===== src/rtl/pc_sequencer_rv32i_pkg.sv =====
// Shared types and constants for the RV32I fetch sequencer.
package pc_sequencer_rv32i_pkg;

  typedef enum logic [2:0] {
    ST_IDLE  = 3'd0,
    ST_FETCH = 3'd1,
    ST_HOLD  = 3'd2,
    ST_DRAIN = 3'd3,
    ST_HALT  = 3'd4
  } state_t;

  localparam logic [31:0] NOP_INST = 32'h0000_0013;
  localparam logic [31:0] PC_INC   = 32'd4;

endpackage


===== src/rtl/pc_sequencer_rv32i.sv =====
// Architectural PC owner and instruction-fetch sequencer: one outstanding
// imem request, a single held instruction for decode, branch redirect/squash.
module pc_sequencer_rv32i
  import pc_sequencer_rv32i_pkg::*;
#(
  parameter logic [31:0] RESET_PC = 32'h0000_0000,
  parameter int          TIMEOUT  = 255,
  parameter int          CNT_W    = 8
) (
  input  logic        clk,
  input  logic        rst,
  output logic        imem_req,
  output logic [31:0] imem_addr,
  input  logic        imem_ready,
  input  logic [31:0] imem_rdata,
  output logic        inst_valid,
  output logic [31:0] inst,
  output logic [31:0] inst_pc,
  input  logic        inst_ready,
  input  logic        br_valid,
  input  logic        br_taken,
  input  logic [31:0] br_target,
  output logic        trap_misalign,
  output logic        fetch_err
);

  state_t           state_reg;
  logic [31:0]      pc_reg;
  logic [CNT_W-1:0] wdog_reg;
  logic [CNT_W-1:0] wdog_next;
  logic             br_redirect;
  logic             br_misalign;
  logic             wdog_expire;

  always_comb begin
    br_redirect = br_valid & br_taken & (br_target[1:0] == 2'b00);
    br_misalign = br_valid & br_taken & (br_target[1:0] != 2'b00);
    wdog_next   = wdog_reg + 1'b1;
    // Only consulted in FETCH/DRAIN; a zero TIMEOUT disables the watchdog.
    wdog_expire = (TIMEOUT != 0) && !imem_ready && (wdog_next == CNT_W'(TIMEOUT));
  end

  always_ff @(posedge clk) begin
    if (rst) begin
      state_reg     <= ST_IDLE;
      pc_reg        <= RESET_PC;
      wdog_reg      <= '0;
      imem_req      <= 1'b0;
      imem_addr     <= RESET_PC;
      inst_valid    <= 1'b0;
      inst          <= NOP_INST;
      inst_pc       <= RESET_PC;
      trap_misalign <= 1'b0;
      fetch_err     <= 1'b0;
    end else begin
      trap_misalign <= 1'b0;
      wdog_reg      <= '0;
      case (state_reg)
        ST_IDLE: begin
          trap_misalign <= br_misalign;
          state_reg     <= ST_FETCH;
          imem_req      <= 1'b1;
          if (br_redirect) begin
            pc_reg    <= br_target;
            imem_addr <= br_target;
          end else begin
            imem_addr <= pc_reg;
          end
        end
        ST_FETCH: begin
          trap_misalign <= br_misalign;
          if (wdog_expire) begin
            fetch_err  <= 1'b1;
            imem_req   <= 1'b0;
            inst_valid <= 1'b0;
            state_reg  <= ST_HALT;
          end else if (imem_ready) begin
            if (br_redirect) begin
              // Wrong-path response dropped; refetch immediately at the target.
              pc_reg    <= br_target;
              imem_addr <= br_target;
            end else begin
              inst       <= imem_rdata;
              inst_pc    <= pc_reg;
              inst_valid <= 1'b1;
              pc_reg     <= pc_reg + PC_INC;
              imem_req   <= 1'b0;
              state_reg  <= ST_HOLD;
            end
          end else begin
            wdog_reg <= wdog_next;
            if (br_redirect) begin
              // The request is already on the bus; let it complete, then drop it.
              pc_reg    <= br_target;
              state_reg <= ST_DRAIN;
            end
          end
        end
        ST_HOLD: begin
          trap_misalign <= br_misalign;
          if (br_redirect) begin
            inst_valid <= 1'b0;
            pc_reg     <= br_target;
            imem_req   <= 1'b1;
            imem_addr  <= br_target;
            state_reg  <= ST_FETCH;
          end else if (inst_ready) begin
            inst_valid <= 1'b0;
            imem_req   <= 1'b1;
            imem_addr  <= pc_reg;
            state_reg  <= ST_FETCH;
          end
        end
        ST_DRAIN: begin
          trap_misalign <= br_misalign;
          if (wdog_expire) begin
            fetch_err  <= 1'b1;
            imem_req   <= 1'b0;
            inst_valid <= 1'b0;
            state_reg  <= ST_HALT;
          end else if (imem_ready) begin
            state_reg <= ST_FETCH;
            if (br_redirect) begin
              pc_reg    <= br_target;
              imem_addr <= br_target;
            end else begin
              imem_addr <= pc_reg;
            end
          end else begin
            wdog_reg <= wdog_next;
            if (br_redirect) begin
              pc_reg <= br_target;
            end
          end
        end
        ST_HALT: begin
          state_reg <= ST_HALT;
        end
        default: begin
          state_reg <= ST_IDLE;
          imem_req  <= 1'b0;
        end
      endcase
    end
  end

endmodule


===== config.mk =====
export PLATFORM = ihp-sg13g2
export DESIGN_NAME = pc_sequencer_rv32i
export DESIGN_NICKNAME = d
export VERILOG_FILES = /design/src/rtl/pc_sequencer_rv32i_pkg.sv /design/src/rtl/pc_sequencer_rv32i.sv
export SDC_FILE = /design/constraint.sdc
export NUM_CORES = 1
export LEC_CHECK = 0
export ABC_AREA = 1
export BUFFER_PORTS_ARGS = -buffer_cell sg13g2_buf_1
export CAP_MARGIN = 20
export CELL_PAD_IN_SITES_DETAIL_PLACEMENT = 0
export CELL_PAD_IN_SITES_GLOBAL_PLACEMENT = 1
export CORE_MARGIN = 20
export CORE_UTILIZATION = 30
export DETAILED_ROUTE_END_ITERATION = 8
export PLACE_DENSITY_LB_ADDON = 0.1
export SLEW_MARGIN = 5
export SYNTH_ARGS = -nofsm -noshare
export SYNTH_HDL_FRONTEND = slang
export SYNTH_SLANG_ARGS = --single-unit

===== constraint.sdc =====
create_clock -name clk -period 2.9 [get_ports clk]
set_input_delay 0.145 -clock clk [delete_from_list [all_inputs] [get_ports clk]]
set_output_delay 0.145 -clock clk [all_outputs]
set_load 0.02 [all_outputs]

==> key figures, run 1 <==
Outcome
  • Outcome: finished with violations
  • Violated checks: max-fanout violations

Worst setup path
  • Element type at the critical path start: register
  • Maximum fanout along the worst path: 8
  • Critical path required time: 3.14 ns
  • Crit. End Element: register
  • Setup CP Type: register to register
  • Data arrival time of the critical path: 2.68 ns

Detailed routing
  • Detailed Route Iter0 Violations: 241
  • Via count: 6870
  • Wire per inst: 26.0 um
  • Router iterations before antenna repair: 4
  • Antenna Nets Post-Route: 0
  • Routed length on Metal4: 514 um
  • Sum of Metal3 wire segment lengths after detailed routing: 16400 um
  • Wire length on Metal2: 16800 um
  • DR vias/cell: 5.29
  • Wirelength, routed: 33800 um
  • DRC violations left: 0

Die
  • Number of rows created at floorplan: 54
  • Die height: 248 um
  • Die X-Extent: 248 um
  • Total core area: 42400 um^2
  • Total die area: 61600 um^2
  • Initial Utilization: 0.307
  • Top Ports: 170
  • Count of inserted tapcells: 0

Timing
  • Count of final setup violators: 0
  • Maximum operating frequency: 410 MHz
  • Setup repair after global routing missed its margin: no
  • Setup_tns: 0 ns
  • Pins over their slew limit: 0
  • Final hold vios: 0
  • Share of the clock period used by the worst path: 0.842
  • Layout Skew: 0.00485 ns
  • Measured slew at the worst slew-check pin: 0.496 ns
  • Tmin final: 2.44 ns
  • Pins over their fanout limit: 1
  • Worst rel slew slack: 0.802

Flow run
  • Number of max-cap violations: 0

Global route
  • Total global routing overflow: 0
  • Vias in the first global route: 7324
  • Total routing resource utilization after global routing: 0.0738
  • Pin count of the biggest net entering global routing: 17
  • Wire length of the first global-routing pass: 51500 um
  • Number of antenna violations at the first check in global routing: 0

Synthesis
  • Library cell with the highest instance count after synthesis: sg13g2_dfrbpq_1
  • Yosys cell types: 27
  • Number of synthesized register bits: 143
  • Synth top area cells: sg13g2_dfrbpq_1 54%, sg13g2_a21oi_1 9.6%, sg13g2_o21ai_1 9.4%, sg13g2_nand2_1 4.5%, sg13g2_inv_1 4.4%
  • Total number of yosys warnings: 1
  • Share of the synthesized area in the top cell type: 0.538
  • Number of standard cells after synthesis: 860
  • Post-synth top area cell: sg13g2_dfrbpq_1
  • Mean area per synthesized cell: 15.1 um^2
  • Sequential fraction of the synthesis area: 0.538
  • Netlist Area Pre-Place: 13000 um^2
  • Leading post-synthesis cells by instance count: 143 x sg13g2_dfrbpq_1, 138 x sg13g2_a21oi_1, 135 x sg13g2_o21ai_1
  • Ys flop type: sg13g2_dfrbpq_1

Clock network
  • Clock transition at the register clock pins on the worst setup and hold paths after CTS: 0.03 ns
  • Clock tree from TritonCTS: done
  • Clock sink total: 143
  • Post-CTS setup buffer count: 0
  • Insertion delay of the later-clocked pin in the worst-skew pair: 0.37 ns
  • CTS H-tree depth: 5
  • Max Buffers Root-to-Sink: 3
  • Total clock buffers created by CTS: 49
  • Clock Root Buffer: sg13g2_buf_8

Cells and area
  • Fraction of final layout cells sized beyond drive strength 1: 0.0477
  • Core occupancy in the finished layout: 0.416
  • Total inserted antenna cells: 0
  • Filler Cells Inserted: 2733
  • Relative area change from synthesis to final layout: 35.5%
  • Net count of the finished layout: 1356

Min path
  • Hold/Removal Path Class: primary input to register

Power
  • Worst vdd ir: 5.42 mV
  • Power density over the cells: 333 nW/um^2
  • Reported leakage power: 1620 nW

Placed design
  • Count of input and output buffers: 169
  • Gpl congestion: 0.556
  • Dpl hpwl: 27100 um
## per-layer routing
metal	global-route usage	up-vias	part of all wire
Metal2	0.171	3030	0.50
Metal3	0.128	63	0.49
Metal1	-	3777	-
Metal5	0	-	0
Metal4	0	0	0.015
## critical path, cell delays in order (launching register included)
cell	delay, ns
sg13g2_dfrbpq_1	0.20
sg13g2_nand2_1	0.05
sg13g2_inv_1	0.06
sg13g2_nand2_1	0.05
sg13g2_inv_1	0.05
sg13g2_nand2_1	0.08
sg13g2_inv_1	0.07
sg13g2_and3_1	0.15
sg13g2_xor2_1	0.09
sg13g2_nand2_1	0.08
sg13g2_inv_1	0.05
sg13g2_nand2_1	0.06
sg13g2_nand2_1	0.20
sg13g2_inv_1	0.19
sg13g2_nand2_1	0.20
sg13g2_inv_1	0.24
sg13g2_buf_2	0.19
sg13g2_buf_2	0.15
sg13g2_o21ai_1	0.07
sg13g2_a21oi_1	0.07
## placed cells by master, fill, tap and decap left out
cell type	n
sg13g2_a21oi_1	138
sg13g2_xor2_1	3
sg13g2_nand2b_1	6
sg13g2_nor4_1	6
sg13g2_nor3_1	21
sg13g2_nand4_1	6
sg13g2_buf_16	16
sg13g2_inv_2	3
sg13g2_nand2_1	80
sg13g2_and3_1	3
sg13g2_nand2_2	3
sg13g2_buf_8	33
sg13g2_a221oi_1	21
sg13g2_buf_2	2
sg13g2_a22oi_1	18
sg13g2_xnor2_1	3
sg13g2_o21ai_1	135
sg13g2_tiehi	143
sg13g2_nand3_1	22
sg13g2_and2_1	1
sg13g2_nor3_2	4
sg13g2_a21o_1	2
sg13g2_nand3b_1	2
sg13g2_dlygate4sd3_1	35
sg13g2_inv_1	120
sg13g2_nor2b_1	5
sg13g2_nor2_2	1
sg13g2_dfrbpq_1	143
sg13g2_buf_1	256
sg13g2_nor2_1	68
## stage by stage
stage	hold WS (ns)	setup slack (ns)	std cells	instance area (um^2)	total power, mW
after floorplan	0.245	1.03	1002	14000	3.26
after global placement	0.274	0.604	1200	15500	3.50
final	0.0299	0.459	1299	17600	5.87
after CTS	0.00596	0.450	1299	17600	5.94
after detailed placement	0.279	0.482	1200	15500	3.49
after global routing	0.00750	0.0974	1299	17600	6.11
## cell families after synthesis
kind of cell | count (synthesis) | synth area share
AND/OR/NAND/NOR | 228 | 0.144
other | 1 | 0.000558
AO/OA/AOI/OAI | 314 | 0.231
XOR/XNOR | 6 | 0.00669
flip-flops | 143 | 0.538
buffers and inverters | 168 | 0.0794
## where the power goes
part	internal, mW	total, mW	switching, mW
registers	2.86	2.92	0.0568
clock network	1.65	2.38	0.732
logic	0.190	0.571	0.381
## area by class of cell
class,instances,area [um^2],share of cell area
clock buffers,49,1500,0.0853
tie cells,143,1040,0.0588
clock inverters,15,81.6,0.00463
repair buffers,293,2450,0.139
multi-input cells,548,4970,0.282
inverters,108,593,0.0336
flip-flops and latches,143,7010,0.397
## final timing paths
kind / start / end / slack (ns) / cells after the start
hold reg to reg: wdog_reg[0] / wdog_reg[0] / 0.28 / 1
setup reg to reg: wdog_reg[0] / imem_addr[23] / 0.46 / 19
setup / recovery: wdog_reg[0] / imem_addr[23] / 0.46 / 19
hold / removal: br_target[13] / pc_reg[13] / 0.03 / 3
## what timing repair did
action	4_1_cts	5_1_grt
hold buffers	35	0
endpoints found under the hold margin	33	0
gates resized for setup	0	0
Note: power is estimated with default switching activity, not from simulation.
==> inputs of run 2 (changes only) <==
Clock period 2.9 ns to 2.5 ns, I/O delays scaled along.
==> key figures, run 2 (synthesized netlist as in run 1, its figures left out) <==
Outcome
  • Outcome: finished with violations
  • Violated checks: max-fanout violations

Detailed routing
  • Antenna Nets Post-Route: 0 (unchanged)
  • Detailed Route Iter0 Violations: 247 (+2.5%)
  • Via count: 6958 (+1.3%)
  • DR vias/cell: 5.30 (+0.20%)
  • Wire per inst: 25.9 um (-0.46%)
  • Wire length on Metal2: 17100 um (+1.4%)
  • Wirelength, routed: 34000 um (+0.61%)
  • Sum of Metal3 wire segment lengths after detailed routing: 16400 um (-0.34%)
  • Top layer in use: Metal5
  • Routed length on Metal4: 537 um (+4.5%)
  • Router iterations before antenna repair: 4 (unchanged)
  • DRC violations left: 0 (unchanged)

Worst setup path
  • Maximum fanout along the worst path: 4 (-4)
  • CP Capture Point: pc_reg[30]
  • Element type at the critical path start: register
  • Critical path required time: 2.75 ns (-0.39 ns)
  • Data arrival time of the critical path: 2.45 ns (-0.23 ns)
  • Crit. End Element: register
  • Reg-to-reg critical path startpoint: pc_reg[4]
  • Critical path launch point: pc_reg[4]
  • R2r setup slk: 0.30 ns (-0.16 ns)
  • Worst Reg2Reg Path Length in Cells: 14 (-5)
  • Setup CP Type: register to register
  • Capturing point of the worst reg2reg path: pc_reg[30]

Die
  • Number of rows created at floorplan: 54 (unchanged)
  • Die X-Extent: 248 um (unchanged)
  • Total core area: 42400 um^2 (unchanged)
  • Die height: 248 um (unchanged)
  • Top Ports: 170 (unchanged)
  • Total die area: 61600 um^2 (unchanged)
  • Count of inserted tapcells: 0 (unchanged)
  • Initial Utilization: 0.307 (unchanged)

Power
  • Reported leakage power: 1610 nW (-0.83%)
  • Total power after layout: 6.85 mW (+17%)
  • Worst vdd ir: 4.45 mV (-18%)
  • Power density over the cells: 383 nW/um^2 (+15%)

Timing
  • Pins over their fanout limit: 1 (unchanged)
  • Setup repair after global routing missed its margin: no
  • Maximum operating frequency: 454 MHz (+11%)
  • Measured slew at the worst slew-check pin: 0.518 ns (+0.0212 ns)
  • Final hold vios: 0 (unchanged)
  • Pins over their slew limit: 0 (unchanged)
  • Share of the clock period used by the worst path: 0.882 (+0.0400)
  • Tmin final: 2.20 ns (-0.237 ns)
  • PnR worst setup slack: 0.296 ns (-0.163 ns)
  • Worst rel slew slack: 0.794 (-0.00844)
  • Setup_tns: 0 ns (unchanged)
  • Layout Skew: 0.0213 ns (+0.0164 ns)
  • Hold slack: 0.0200 ns (-0.00988 ns)
  • Count of final setup violators: 0 (unchanged)

Placed design
  • Pre-CTS setup slack: 0.294 ns (-0.188 ns)
  • Count of input and output buffers: 169 (unchanged)
  • Gpl congestion: 0.558 (+0.41%)
  • Dpl hpwl: 26900 um (-0.49%)

Clock network
  • Clock sink total: 143 (unchanged)
  • Clock Root Buffer: sg13g2_buf_8
  • CTS H-tree depth: 5 (unchanged)
  • Clock tree from TritonCTS: done
  • Insertion delay of the later-clocked pin in the worst-skew pair: 0.38 ns (about the same)
  • Max Buffers Root-to-Sink: 3 (unchanged)
  • Clock transition at the register clock pins on the worst setup and hold paths after CTS: 0.03 ns (about the same)
  • Post-CTS setup buffer count: 0 (unchanged)
  • Total clock buffers created by CTS: 49 (unchanged)

Global route
  • Total routing resource utilization after global routing: 0.0738 (about the same)
  • Vias in the first global route: 7419 (+1.3%)
  • Wire length of the first global-routing pass: 51800 um (+0.66%)
  • Number of antenna violations at the first check in global routing: 0 (unchanged)
  • Pin count of the biggest net entering global routing: 17 (unchanged)
  • Total global routing overflow: 0 (unchanged)

Cells and area
  • Net count of the finished layout: 1370 (+1.0%)
  • Relative area change from synthesis to final layout: 37.3%
  • Most frequent cells in the layout: 253 x sg13g2_buf_1, 143 x sg13g2_dfrbpq_1, 143 x sg13g2_tiehi
  • Total inserted antenna cells: 0 (unchanged)
  • Leading cell type in the layout, fill and taps excluded: sg13g2_buf_1
  • Core occupancy in the finished layout: 0.421 (+0.00530)
  • Fraction of final layout cells sized beyond drive strength 1: 0.0526 (+0.00482)

Min path
  • Hold/Removal Path Class: primary input to register

Flow run
  • Number of max-cap violations: 0 (unchanged)
==> run 2: worst min path at each step <==
stage                   start  cells after the start             to  slack [ns]
3_3_place_gp      wdog_reg[0]                      1    wdog_reg[0]        0.27
3_5_place_dp      inst_pc[28]                      2    inst_pc[28]        0.28
5_1_grt         br_target[10]                      3     pc_reg[10]       0.004
2_1_floorplan  imem_rdata[10]                      2       inst[10]        0.22
4_1_cts          br_target[1]                      3   imem_addr[1]       0.003
6_report        br_target[20]                      3  imem_addr[20]        0.02
==> run 2: repair_timing <==
action,4_1_cts,5_1_grt
gates resized for setup,0,1
hold buffers,41,5
endpoints found under the hold margin,39,5
setup endpoints to repair,0,6
==> run 2: worst max-delay path, cell delays in order, from the launching register on <==
cell and delay, ns:
sg13g2_dfrbpq_1 0.21, sg13g2_inv_1 0.08, sg13g2_nor3_2 0.16, sg13g2_nand4_1 0.19, sg13g2_nor3_2 0.23, sg13g2_nand4_1 0.21
sg13g2_nor3_2 0.18, sg13g2_nand2_2 0.11, sg13g2_nor3_2 0.15, sg13g2_nand2_2 0.09, sg13g2_nor2_2 0.08, sg13g2_nand3b_1 0.17
sg13g2_o21ai_1 0.13, sg13g2_nor2_1 0.05, sg13g2_nor2_1 0.05
==> run 2: area by class of cell <==
class                      count  area (um^2)
fill                        2743        24600
clock buffer                  49         1500
multi-input combinational    548         4970
inverter                     108          595
timing repair buffer         307         2670
tie                          143         1040
clock inverter                15         81.6
sequential                   143         7010
==> run 2: power by group <==
group	internal, mW	switching (mW)
clock	1.92	0.866
sequential	3.32	0.0630
combinational	0.234	0.447
total	5.47	1.38
==> run 2: routing by layer <==
layer	track usage	vias up
Metal1	-	3792
Metal2	0.172	3067
Metal3	0.127	97
Metal4	0.000710	2
Metal5	0	-
==> run 2: stage by stage <==
| step | cell area (um^2) | instances |
|---|---|---|
| final | 17900 | 1313 |
| after CTS | 17800 | 1308 |
| after floorplan | 14000 | 1002 |
| after detailed placement | 15500 | 1203 |
| after global routing | 17900 | 1313 |
| after global placement | 15500 | 1203 |
==> inputs of run 3 (changes only) <==
Settings changed: CORE_ASPECT_RATIO set to 1.4, RECOVER_POWER set to 50.
==> key figures, run 3 (synthesized netlist as in run 1, its figures left out) <==
Outcome
  • Outcome: finished with violations
  • Violated checks: max-fanout violations

Worst setup path
  • Maximum fanout along the worst path: 4 (unchanged)
  • Data arrival time of the critical path: 2.53 ns (+0.08 ns)
  • Worst Reg2Reg Path Length in Cells: 13 (-1)
  • R2r setup slk: 0.22 ns (-0.08 ns)
  • Crit. End Element: register
  • Critical path required time: 2.74 ns (about the same)
  • Reg-to-reg critical path startpoint: pc_reg[2]
  • Element type at the critical path start: register
  • Setup CP Type: register to register
  • Capturing point of the worst reg2reg path: pc_reg[27]
  • Critical path launch point: pc_reg[2]

Cells and area
  • Most frequent cells in the layout: 258 x sg13g2_buf_1, 143 x sg13g2_dfrbpq_1, 143 x sg13g2_tiehi
  • Reg area: 7010 um^2 (unchanged)
  • Core occupancy in the finished layout: 0.420 (-0.00144)
  • Net count of the finished layout: 1370 (unchanged)
  • Fraction of final layout cells sized beyond drive strength 1: 0.0503 (-0.00228)
  • Final std cell area, no fill: 17800 um^2 (-0.16%)
  • Total inserted antenna cells: 0 (unchanged)
  • Leading cell type in the layout, fill and taps excluded: sg13g2_buf_1
  • Multi-input logic area: 4970 um^2 (unchanged)
  • Relative area change from synthesis to final layout: 37.1%
  • Filler Cells Inserted: 2727 (-0.58%)

Placed design
  • Count of input and output buffers: 169 (unchanged)
  • Placed Area: 15500 um^2 (about the same)
  • Dpl hpwl: 27900 um (+3.5%)
  • Gpl congestion: 0.554 (-0.68%)

Die
  • Die X-Extent: 216 um (-13%)
  • Die height: 286 um (+15%)
  • Number of rows created at floorplan: 64 (+19%)
  • Initial Utilization: 0.306 (-0.000550)
  • Count of inserted tapcells: 0 (unchanged)
  • Total core area: 42500 um^2 (+0.18%)
  • Total die area: 61900 um^2 (+0.38%)
  • Top Ports: 170 (unchanged)

Clock network
  • Max Buffers Root-to-Sink: 3 (unchanged)
  • Clock tree from TritonCTS: done
  • CTS H-tree depth: 5 (unchanged)
  • Total clock buffers created by CTS: 49 (unchanged)
  • Clock Root Buffer: sg13g2_buf_8
  • Clock sink total: 143 (unchanged)
  • Insertion delay of the later-clocked pin in the worst-skew pair: 0.38 ns (about the same)
  • Clock transition at the register clock pins on the worst setup and hold paths after CTS: 0.03 ns (about the same)

Power
  • Clock network fraction of design power: 0.406 (about the same)
  • Power density over the cells: 384 nW/um^2 (+0.21%)
  • Total power after layout: 6.85 mW (about the same)
  • Worst vdd ir: 8.32 mV (+87%)
  • Switching portion of total power: 0.202 (+0.000725)
  • Share of total power in combinational logic: 0.099 (about the same)
  • Internal power: 5.47 mW (about the same)
  • Share of total power in sequential cells: 0.495 (about the same)
  • Power dissipated by switching net loads: 1.38 mW (+0.41%)
  • Reported leakage power: 1620 nW (+0.78%)

Global route
  • Total global routing overflow: 0 (unchanged)
  • Total routing resource utilization after global routing: 0.0763 (+0.00250)
  • Pin count of the biggest net entering global routing: 17 (unchanged)
  • Vias in the first global route: 7323 (-1.3%)
  • Number of antenna violations at the first check in global routing: 0 (unchanged)
  • Wire length of the first global-routing pass: 52800 um (+1.9%)

Min path
  • Hold/Removal Path Class: primary input to register
  • Min-Delay Endpoint: pc_reg[3]
  • Hold path depth: 3 (unchanged)
  • HP Start: br_target[3]

Detailed routing
  • Wire length on Metal2: 19000 um (+11%)
  • DRC violations left: 0 (unchanged)
  • Detailed Route Iter0 Violations: 294 (+19%)
  • Routed length on Metal4: 856 um (+59%)
  • Wire per inst: 26.8 um (+3.7%)
  • Sum of Metal3 wire segment lengths after detailed routing: 15400 um (-6.0%)
  • Wirelength, routed: 35200 um (+3.7%)
  • Router iterations before antenna repair: 4 (unchanged)
  • Via count: 7088 (+1.9%)
  • Antenna Nets Post-Route: 0 (unchanged)
  • DR vias/cell: 5.40 (+1.9%)

Timing
  • Measured slew at the worst slew-check pin: 0.521 ns (+0.00307 ns)
  • Pins over their fanout limit: 1 (unchanged)
  • Maximum operating frequency: 438 MHz (-3.4%)
  • Share of the clock period used by the worst path: 0.912 (+0.0308)
  • Pins over their slew limit: 0 (unchanged)
  • Final hold vios: 0 (unchanged)
  • Tmin final: 2.28 ns (+0.0771 ns)
  • Worst rel slew slack: 0.792 (-0.00123)
  • Count of final setup violators: 0 (unchanged)
  • Layout Skew: 0.0109 ns (-0.0103 ns)

Flow run
  • Number of max-cap violations: 0 (unchanged)
run 3: cell types whose count changed in the layout (fill, tap and decap cells not counted), sizes merged:
cell,change
buf,+2
dlygate4sd3,-2
run 3: what timing repair did:
item                                    4_1_cts  5_1_grt
gates resized for setup                       0        1
hold endpoints to repair                     44        1
setup buffers                                 0        1
hold buffers                                 43        1
endpoints found under the setup margin        0       11
run 3: worst max path at each step:
stage	depth (start not counted)	to
floorplan	15	pc_reg[30]
global placement	14	pc_reg[28]
detailed placement	14	pc_reg[28]
CTS	14	pc_reg[28]
global route	16	pc_reg[30]
finish	13	pc_reg[27]
run 3: critical path, cell delays in order (launching register included):
cell and delay, ns:
sg13g2_dfrbpq_1 0.22, sg13g2_nand2_2 0.11, sg13g2_nor3_2 0.16, sg13g2_nand4_1 0.20, sg13g2_nor3_2 0.16, sg13g2_nand4_1 0.15, sg13g2_buf_2 0.12, sg13g2_nor3_2 0.16
sg13g2_nand4_1 0.23, sg13g2_nor3_1 0.30, sg13g2_nand3_1 0.13, sg13g2_nand3_1 0.07, sg13g2_nand2_1 0.07, sg13g2_a21oi_1 0.08
run 3: final cells by class:
type,instances,area share
timing repair buffer,307,0.148
clock buffer,49,0.0844
sequential,143,0.393
tie,143,0.0582
inverter,108,0.0334
clock inverter,15,0.00458
multi-input combinational,548,0.278
run 3: power groups by stage:
stage,logic [mW],registers [mW],clock network (mW)
3_5_place_dp,0.644,3.42,0
4_1_cts,0.687,3.39,2.84
3_3_place_gp,0.647,3.41,0
2_1_floorplan,0.302,3.48,0
6_report,0.679,3.39,2.78
5_1_grt,0.770,3.40,2.95
run 3: metal layers:
metal / track usage / vias up / share of wire
Metal2: 0.194 / 3173 / 0.54
Metal3: 0.119 / 118 / 0.44
Metal1: - / 3795 / -
Metal4: 0.00123 / 2 / 0.024
Metal5: 0 / - / 0.00045
run 3: metrics by stage:
stage / setup slack [ns] / TNS (ns) / instances / hold WS, ns
after global routing: -0.0370 / -0.0562 / 1313 / 0.00122
after floorplan: 0.632 / 0 / 1002 / 0.225
final: 0.219 / 0 / 1313 / 0.0213
after CTS: 0.147 / 0 / 1311 / 0.0000447
after detailed placement: 0.163 / 0 / 1204 / 0.277
after global placement: 0.126 / 0 / 1204 / 0.274
